## config.mk

```make
export PLATFORM = ihp-sg13g2
export DESIGN_NAME = cpa_chunk_sequencer
export DESIGN_NICKNAME = d
export VERILOG_FILES = /design/src/rtl/cpa_chunk_sequencer_pkg.sv /design/src/rtl/cpa_chunk_sequencer_prefix_cpa_cin.sv /design/src/rtl/cpa_chunk_sequencer.sv
export SDC_FILE = /design/constraint.sdc
export NUM_CORES = 1
export LEC_CHECK = 0
export BUFFER_PORTS_ARGS = -buffer_cell sg13g2_buf_2
export CAP_MARGIN = 20
export CORE_ASPECT_RATIO = 0.8
export CORE_MARGIN = 30
export CORE_UTILIZATION = 49
export DETAILED_ROUTE_END_ITERATION = 10
export HOLD_SLACK_MARGIN = 0.03
export PLACE_DENSITY = 0.73
export REMOVE_ABC_BUFFERS = 1
export SYNTH_ARGS = -nofsm -noshare
export SYNTH_HDL_FRONTEND = slang
export SYNTH_HIERARCHICAL = 1
export SYNTH_SLANG_ARGS = --single-unit
```

## constraint.sdc

```tcl
create_clock -name clk -period 2.2 [get_ports clk]
set_input_delay 0.11 -clock clk [delete_from_list [all_inputs] [get_ports clk]]
set_output_delay 0.11 -clock clk [all_outputs]
set_load 0.05 [all_outputs]
```

## src/rtl/cpa_chunk_sequencer_pkg.sv

```systemverilog
// rtl/cpa_chunk_sequencer_pkg.sv - shared state type and default sizes for the chunked CPA
package cpa_chunk_sequencer_pkg;

  localparam int DEF_WIDTH = 24;
  localparam int DEF_CHUNK = 6;

  typedef enum logic [1:0] {
    ST_IDLE = 2'd0,
    ST_RUN  = 2'd1,
    ST_DONE = 2'd2
  } state_t;

  // Chunk counter width; a single-chunk build still needs one bit.
  function automatic int cnt_width(input int nchunk);
    return (nchunk > 1) ? $clog2(nchunk) : 1;
  endfunction

endpackage

```

## src/rtl/cpa_chunk_sequencer_prefix_cpa_cin.sv

```systemverilog
// rtl/cpa_chunk_sequencer_prefix_cpa_cin.sv - combinational Sklansky prefix adder with carry-in
module prefix_cpa_cin #(
  parameter int CHUNK = 6
) (
  input  logic [CHUNK-1:0] a,
  input  logic [CHUNK-1:0] b,
  input  logic             cin,
  output logic [CHUNK-1:0] sum,
  output logic             cout
);

  localparam int LV = (CHUNK > 1) ? $clog2(CHUNK) : 0;

  logic [CHUNK-1:0] prop;
  logic [CHUNK-1:0] gc, pc, gn, pn, cv;

  assign prop = a ^ b;

  always_comb begin
    gn = '0;
    pn = '0;
    cv = '0;
    gc = a & b;
    pc = prop;
    // Fold the carry-in into bit 0 so the prefix tree yields carries directly.
    gc[0] = gc[0] | (pc[0] & cin);
    for (int l = 0; l < LV; l++) begin
      gn = gc;
      pn = pc;
      for (int i = 0; i < CHUNK; i++) begin
        if (((i >> l) & 1) == 1) begin
          gn[i] = gc[i] | (pc[i] & gc[((i >> l) << l) - 1]);
          pn[i] = pc[i] & pc[((i >> l) << l) - 1];
        end
      end
      gc = gn;
      pc = pn;
    end
    cv[0] = cin;
    for (int i = 1; i < CHUNK; i++) cv[i] = gc[i-1];
  end

  assign sum  = prop ^ cv;
  assign cout = gc[CHUNK-1];

endmodule

```

## src/rtl/cpa_chunk_sequencer.sv

```systemverilog
// rtl/cpa_chunk_sequencer.sv - multi-cycle adder running one shared CHUNK-bit CPA LSB chunk first
module cpa_chunk_sequencer
  import cpa_chunk_sequencer_pkg::*;
#(
  parameter int WIDTH = DEF_WIDTH,
  parameter int CHUNK = DEF_CHUNK
) (
  input  logic             clk,
  input  logic             rst,
  input  logic             in_valid,
  output logic             in_ready,
  input  logic [WIDTH-1:0] in_a,
  input  logic [WIDTH-1:0] in_b,
  input  logic             in_cin,
  input  logic             abort,
  output logic             out_valid,
  input  logic             out_ready,
  output logic [WIDTH-1:0] out_sum,
  output logic             out_cout,
  output logic             busy
);

  localparam int NCHUNK = WIDTH / CHUNK;
  localparam int CW     = cnt_width(NCHUNK);

  if ((CHUNK < 1) || (WIDTH % CHUNK != 0) || (NCHUNK < 1)) begin : g_bad_params
    $error("cpa_chunk_sequencer: WIDTH must be a positive multiple of CHUNK");
  end

  state_t           state;
  logic [CW-1:0]    count;
  logic             carry;
  logic [WIDTH-1:0] a_sh, b_sh, sum_sh, sum_r;
  logic             cout_r;
  logic [CHUNK-1:0] chunk_sum;
  logic             chunk_cout;
  logic             accept;
  logic [WIDTH+CHUNK-1:0] sum_cat;
  logic [WIDTH-1:0] sum_next;

  prefix_cpa_cin #(.CHUNK(CHUNK)) u_cpa (
    .a    (a_sh[CHUNK-1:0]),
    .b    (b_sh[CHUNK-1:0]),
    .cin  (carry),
    .sum  (chunk_sum),
    .cout (chunk_cout)
  );

  // New chunk enters at the MSB end; after NCHUNK shifts the sum is aligned.
  assign sum_cat  = {chunk_sum, sum_sh};
  assign sum_next = sum_cat[WIDTH+CHUNK-1:CHUNK];

  assign in_ready  = (state == ST_IDLE) || ((state == ST_DONE) && out_ready && !abort);
  assign accept    = in_valid && in_ready;
  assign out_valid = (state == ST_DONE);
  assign busy      = (state != ST_IDLE);
  assign out_sum   = sum_r;
  assign out_cout  = cout_r;

  always_ff @(posedge clk or posedge rst) begin
    if (rst) begin
      state  <= ST_IDLE;
      count  <= '0;
      carry  <= 1'b0;
      a_sh   <= '0;
      b_sh   <= '0;
      sum_sh <= '0;
      sum_r  <= '0;
      cout_r <= 1'b0;
    end else if (accept) begin
      a_sh  <= in_a;
      b_sh  <= in_b;
      carry <= in_cin;
      count <= '0;
      state <= ST_RUN;
    end else begin
      case (state)
        ST_RUN: begin
          if (abort) begin
            state <= ST_IDLE;
          end else begin
            a_sh   <= a_sh >> CHUNK;
            b_sh   <= b_sh >> CHUNK;
            carry  <= chunk_cout;
            sum_sh <= sum_next;
            count  <= count + CW'(1);
            if (count == CW'(NCHUNK - 1)) begin
              sum_r  <= sum_next;
              cout_r <= chunk_cout;
              state  <= ST_DONE;
            end
          end
        end
        ST_DONE: begin
          if (abort || out_ready) state <= ST_IDLE;
        end
        default: state <= ST_IDLE;
      endcase
    end
  end

endmodule

```

---- Word level (Yosys, flattened, before mapping) ----
Cells that the tools add are included.
storage, ports and cells
  bits in registers ....................... 102
  latch bits .............................. 0
  bits in writable memories ............... 0
  ROM bits ................................ 0
  output and inout port bits .............. 28
  logic and storage cells ................. 68
  memories ................................ 0
cells by class
  $add $sub $neg .......................... 1
  multiply operators ...................... 0
  divide/modulo/power cells ............... 0
  $lt $le $gt $ge ......................... 0
  equality and inequality tests ........... 6
  shift operators ......................... 0
  mux-type cells .......................... 17
  bitwise logic cells ..................... 23
  reductions and logical operators ........ 13
operators with widths
  operator               number
  $mux W24               6
  $mux W2                7
  $xor A6 B6 Y6          2
  $and A1 B1 Y1          10
  $or A1 B1 Y1           8
  $and A6 B6 Y6          1
  $eq A2 B2 Y1 const B   2
  $ne A4 B4 Y1 const B   1
  $pmux W2 S2            1
  $reduce_and A2 Y1      2
  $reduce_and A4 Y1      1
  $reduce_bool A2 Y1     2
  $logic_and A1 B1 Y1    3
  $mux W1                3
  $ne A3 B1 Y1 const B   1
  $reduce_and A3 Y1      1
  $add A2 B1 Y2 const B  1
  $eq A2 B1 Y1 const B   1
  $logic_not A2 Y1       1
  $logic_or A1 B1 Y1     2
  $ne A2 B1 Y1 const B   1
  $not A1 Y1             2
  $logic_not A1 Y1       1

---- Longest topological paths before layout ----
  depth in word-level cells ............... 12
  gate-level depth with buffers ........... 7

---- By module ----
The synthesis kept the hierarchy.
by module, submodules not included
  module               times used  cells each  area an instance (µm²)  sequential area each (µm²)
  cpa_chunk_sequencer  1           274         7,742.0                 4,702.9
  prefix_cpa_cin       1           44          480.8                   0.0

---- Least setup slack after synthesis ----
No wires, ideal clock.
  kind .................................... reg2reg
  start ................................... reg b_sh[0]
  end ..................................... reg carry
  arrival time ............................ 0.997 ns
  path slack .............................. 1.085 ns
  stages on the path, launching flop included .. 8
  path buffers ............................ 0
  clock period less this slack ............ 1.115 ns
  cells stage by stage .................... dfrbpq_1 a21oi_2 or3_2 a21oi_2 nor3_1 nor4_2 mux2_1 mux2_1
between the ends
  cells in the longest elaborated chain, start to end .. 12
RTL lines
  item                      line                                      text
  start: declaration        cpa_chunk_sequencer.sv:33                 logic [WIDTH-1:0] a_sh, b_sh, sum_sh, sum_r;
  start signal: assignment  cpa_chunk_sequencer.sv:72                 b_sh <= in_b;
  start signal: assignment  cpa_chunk_sequencer.sv:83                 b_sh <= b_sh >> CHUNK;
  $xor A6 B6 Y6             cpa_chunk_sequencer_prefix_cpa_cin.sv:17  assign prop = a ^ b;
  $and A1 B1 Y1             cpa_chunk_sequencer_prefix_cpa_cin.sv:26  gc[0] = gc[0] | (pc[0] & cin);
  $or A1 B1 Y1 *            cpa_chunk_sequencer_prefix_cpa_cin.sv:26
  $and A1 B1 Y1 *           cpa_chunk_sequencer_prefix_cpa_cin.sv:32  gn[i] = gc[i] | (pc[i] & gc[((i >> l) << l) - 1]);
  $or A1 B1 Y1 *            cpa_chunk_sequencer_prefix_cpa_cin.sv:32
  $and A1 B1 Y1 *           cpa_chunk_sequencer_prefix_cpa_cin.sv:32
  $or A1 B1 Y1 *            cpa_chunk_sequencer_prefix_cpa_cin.sv:32
  $and A1 B1 Y1 *           cpa_chunk_sequencer_prefix_cpa_cin.sv:32
  $or A1 B1 Y1 *            cpa_chunk_sequencer_prefix_cpa_cin.sv:32
  named net chunk_cout      cpa_chunk_sequencer.sv:36                 logic chunk_cout;
  $mux W1 *                 cpa_chunk_sequencer.sv:79                 if (abort) begin
  $mux W1 *                 cpa_chunk_sequencer.sv:77                 case (state)
  $mux W1 *                 cpa_chunk_sequencer.sv:70                 end else if (accept) begin
  end signal: assignment    cpa_chunk_sequencer.sv:73                 carry <= in_cin;
  end signal: assignment    cpa_chunk_sequencer.sv:84                 carry <= chunk_cout;
  end: declaration          cpa_chunk_sequencer.sv:32                 logic carry;
Mark *: on every way through the listed nets, which the timed path passes. The rest lies on a longest branch. The select of a mux whose other input is x is not followed.
A chain may end at the register's enable or synchronous reset.

---- Worst setup path in the final report ----
  start ................................... reg state[1]
  end ..................................... reg a_sh[17]
between the ends
  cells in the longest elaborated chain, start to end .. 7
RTL lines
  item                                                                 line                       text
  start: declaration                                                   cpa_chunk_sequencer.sv:30  state_t state;
  start signal: assignment                                             cpa_chunk_sequencer.sv:62  state <= ST_IDLE;
  start signal: assignment                                             cpa_chunk_sequencer.sv:75  state <= ST_RUN;
  start signal: assignment                                             cpa_chunk_sequencer.sv:80  state <= ST_IDLE;
  $eq A2 B2 Y1                                                         cpa_chunk_sequencer.sv:53  assign in_ready = (state == ST_IDLE) || ((state == ST_DONE) && out_ready && !abort);
  $logic_and A1 B1 Y1 (2 in a row)                                     cpa_chunk_sequencer.sv:53
  $logic_or A1 B1 Y1                                                   cpa_chunk_sequencer.sv:53
  $logic_and A1 B1 Y1                                                  cpa_chunk_sequencer.sv:54  assign accept = in_valid && in_ready;
  $ne A2 B1 Y1 (no line) / $reduce_bool A2 Y1 (equally long branches)  -
  $reduce_and A2 Y1 (no line)                                          -
  end signal: assignment                                               cpa_chunk_sequencer.sv:71  a_sh <= in_a;
  end signal: assignment                                               cpa_chunk_sequencer.sv:82  a_sh <= a_sh >> CHUNK;
  end: declaration                                                     cpa_chunk_sequencer.sv:33
Several ways; a longest one is shown, not always the timed one.

==> results_tabular.tex <==
\begin{tabular}{lr}
\hline
Metric & Value \\
\hline
\multicolumn{2}{l}{\textbf{Flow run}} \\
\quad Maximum capacitance violations & 0 \\
\multicolumn{2}{l}{\textbf{Yosys}} \\
\quad Leading area contributor after synthesis & dfrbpq\_1 \\
\quad Yosys Warn Count & 4 \\
\quad \#FFs+latches synth & 96 \\
\quad Sequential fraction of the synthesis area & 57.19\% \\
\quad Post-Synthesis Cell Area & 8223 um\^{}2 \\
\quad Cell count after synthesis & 318 \\
\quad Yosys top cell area share & 57.19\% \\
\quad Unique masters post-synth & 30 \\
\quad Per-instance average area after synthesis & 25.86 um\^{}2 \\
\quad Leading post-synthesis cells by cell area & dfrbpq\_1 (57\%), mux2\_1 (26\%), mux2\_2 (2.9\%) \\
\quad Main synth FF type & dfrbpq\_1 \\
\multicolumn{2}{l}{\textbf{Worst setup path}} \\
\quad Worst EP arrival & 1.46 ns \\
\quad Critical Path RT & 2.38 ns \\
\quad Total buffers and inverters traversed by the critical path & 2 \\
\quad CP startpoint kind & flip-flop \\
\quad Cells along the critical path & nor2\_2 > and2\_2 > buf\_1 > buf\_1 > mux2\_1 > mux2\_1 \\
\quad CP max-delay cell & buf\_1 \\
\quad Worst setup EP type & flip-flop \\
\quad Maximum cell stage delay along the critical path & 0.27 ns \\
\quad Maximum fanout encountered on the critical timing path & 8 \\
\quad Top delay family on crit path & buffers and inverters \\
\quad Critical Setup Path Class & flip-flop to flip-flop \\
\multicolumn{2}{l}{\textbf{Timing}} \\
\quad Final clock period utilization by the worst path & 58.53\% \\
\quad Hold Fails Final Rpt & 0 \\
\quad Max-fanout violation count & 1 \\
\quad Setup-violating endpoint count in the final report & 0 \\
\quad Slew @ Worst Pin & 0.2431 ns \\
\quad Number of pins with negative max-slew slack in the final report & 0 \\
\quad Final-layout setup total negative slack & 0 ns \\
\quad Crit path time final & 1.288 ns \\
\quad Worst slew margin relative to its limit & 90.31\% \\
\quad Setup repair after global routing missed its margin & false \\
\quad Maximum clock skew at final layout & 0.004789 ns \\
\quad Fmax & 776.5 MHz \\
\multicolumn{2}{l}{\textbf{GRT}} \\
\quad Antenna violations before repair & 0 \\
\quad First-pass GRT wire length & 22.18 mm \\
\quad Via count of the first global-routing pass & 3208 \\
\quad Maximum number of pins on one net before global-route repair & 17 \\
\quad Grt ovf & 0 \\
\quad Global router's overall resource usage & 5.463\% \\
\multicolumn{2}{l}{\textbf{Final layout}} \\
\quad Register area & 4703 um\^{}2 \\
\quad Final \#Nets & 543 \\
\quad Utilization of the core after routing & 63.63\% \\
\quad Post-route insts no fill & 487 \\
\quad Share of post-route cells with drive strength above 1 & 25.26\% \\
\quad Layout filler cell count & 728 \\
\quad Post-synthesis to final-layout area growth & 26.79\% \\
\quad Area of the multi-input gates & 3139 um\^{}2 \\
\quad \# diodes & 0 \\
\multicolumn{2}{l}{\textbf{Placed design}} \\
\quad Cell count after placement & 421 \\
\quad Half-perimeter wire length of the detailed placement result & 10.56 mm \\
\quad Input/output buffers & 81 \\
\quad Final RePlAce weighted congestion & 0.5215 \\
\multicolumn{2}{l}{\textbf{Hold path}} \\
\quad Worst min-delay path class & primary input to flip-flop \\
\multicolumn{2}{l}{\textbf{Power}} \\
\quad Net switching power of the design & 1632 uW \\
\quad Total leakage power & 0.4740 uW \\
\quad Sequential power share & 52.1\% \\
\quad Highest ir drop seen on vdd & 4.465 mV \\
\quad Portion of total power attributed to the clock network & 22.6\% \\
\quad Switching power share of the total & 23.10\% \\
\quad Total power density per cell area & 677.6 nW/um\^{}2 \\
\quad Combinational fraction of design power & 25.4\% \\
\quad Internal power of the cells & 5432 uW \\
\multicolumn{2}{l}{\textbf{Clock network}} \\
\quad TritonCTS clock tree & done \\
\quad Maximum level of the CTS H-tree & 4 \\
\quad Inserted Clock Buffers & 17 \\
\quad Number of setup buffers added after CTS & 0 \\
\quad Clock edge transition at the registers on the reported setup and hold paths & 0.03 ns \\
\quad CTS root buf & buf\_8 \\
\quad Clock latency on the worst-skew pair & 0.29 ns \\
\quad Worst-case clock buffer depth & 2 \\
\quad Number of clock sinks & 96 \\
\multicolumn{2}{l}{\textbf{Detailed routing}} \\
\quad 1st-pass router iterations & 4 \\
\quad Number of remaining DRC errors & 0 \\
\quad Detailed-routed wire length on Metal3 & 6.932 mm \\
\quad Average wire length per cell after detail routing & 28.88 um \\
\quad Routed wire length on Metal4 & 66 um \\
\quad Number of violations reported at the end of detailed-routing iteration 0 & 80 \\
\quad Metal2 wire length & 7.066 mm \\
\quad Detailed-route wire length & 14.07 mm \\
\quad Via count of the routed design & 2767 \\
\quad Via-to-Cell Ratio & 5.682 \\
\quad Antenna Nets Post-Route & 0 \\
\multicolumn{2}{l}{\textbf{Die}} \\
\quad Initial core utilization & 50.19\% \\
\quad Die width & 204.8 um \\
\quad Core ar. & 16380 um\^{}2 \\
\quad DIE AREA & 36020 um\^{}2 \\
\quad Floorplan die height & 175.9 um \\
\quad Total number of placement rows & 30 \\
\quad Number of primary I/O pins & 82 \\
\quad Tap cell count & 0 \\
\multicolumn{2}{l}{\textbf{Outcome}} \\
\quad Status & finished, violations left \\
\quad Failing checks & max-fanout violations \\
\hline
\end{tabular}
==> path summary, 6_finish.rpt <==
kind | start | end | slack (ns) | cells after the start
max reg2reg | state[1] | a_sh[17] | 0.91 | 6
min reg2reg | out_sum[13] | out_sum[13] | 0.31 | 1
min | out_ready | state[1] | 0.06 | 3
max in group asynchronous | rst | out_sum[17] | 1.35 | 5
min in group asynchronous | rst | out_sum[2] | 0.18 | 2
max | state[1] | a_sh[17] | 0.91 | 6
==> through the flow <==
stage	setup slack, ns	power, uW	area [um^2]	hold slack [ns]
after floorplan	0.2272	5031	7858	0.2414
after global placement	0.9486	5406	8876	0.2991
after detailed placement	0.9004	5461	8876	0.3028
after CTS	0.8887	7128	10430	0.04814
after global routing	0.8078	7383	10430	0.05827
final	0.9122	7065	10430	0.06165
==> state kept, by name (all words and copies together), names as in the netlist <==
signal    flops
a_sh         24
b_sh         24
out_sum      24
sum_sh       18
count         2
state         2
carry         1
out_cout      1
==> routing by layer <==
layer | global-route usage [%] | up-vias | share of wire [%]
Metal5 | 0 | - | 0
Metal2 | 12.47 | 1220 | 50
Metal3 | 9.650 | 11 | 49
Metal4 | 0 | 0 | 0.47
Metal1 | - | 1536 | -
==> worst reg2reg max path: cells and delay by family, from the launching register on <==
kind / cells / stage delay [ns]
AND/OR/NAND/NOR: 2 / 0.18
multiplexers: 2 / 0.32
flip-flops: 1 / 0.21
buffers and inverters: 2 / 0.47
==> synth_stat cells (all sizes together), types with 2 or more instances <==
cell type,number
nand2,8
nor3,2
buf,16
nor2,9
xnor2,9
o21ai,6
nand3,2
and2,16
a21oi,8
a21o,2
xor2,4
dfrbpq,96
inv,3
mux2,129
==> placed cells by master (no fill, tap or decap), drive strengths merged, types with 2 or more instances in the layout <==
cell	count
buf	136
mux2	129
dfrbpq	96
dlygate4sd3	49
and2	16
xnor2	9
nor2	9
nand2	8
a21oi	8
o21ai	6
xor2	4
inv	3
a21o	2
nand3	2
nor3	2
==> cell type report <==
type | instances | share of cell area (%)
clock buffers | 17 | 7.188
inverters | 3 | 0.1566
multi-input cells | 203 | 30.11
flip-flops and latches | 96 | 45.11
repair buffers | 168 | 17.44
==> power groups by stage <==
stage,logic (uW),clock network [uW],registers [uW]
finish,1790,1590,3680
global route,1960,1690,3740
CTS,1820,1620,3690
detailed placement,1750,0,3710
global placement,1720,0,3690
floorplan,1200,0,3830
==> logic make-up (layout without fill, tap and decap cells) <==
family                    count (synthesis)  after routing  synth area share [%]
DFF                                      96             96                 57.19
and+or+nand+nor                          44             44                 4.921
AOI/OAI and AO/OA                        17             17                 2.229
muxes                                   129            129                 28.73
buffers and inverters                    19            188                 4.634
xor gates and xnor gates                 13             13                 2.295
==> repair_timing <==
action / CTS / global route
hold endpoints to repair: 49 / 0
gates resized for setup: 0 / 0
hold buffers: 49 / 0
Note: power is estimated with default switching activity, not from simulation.
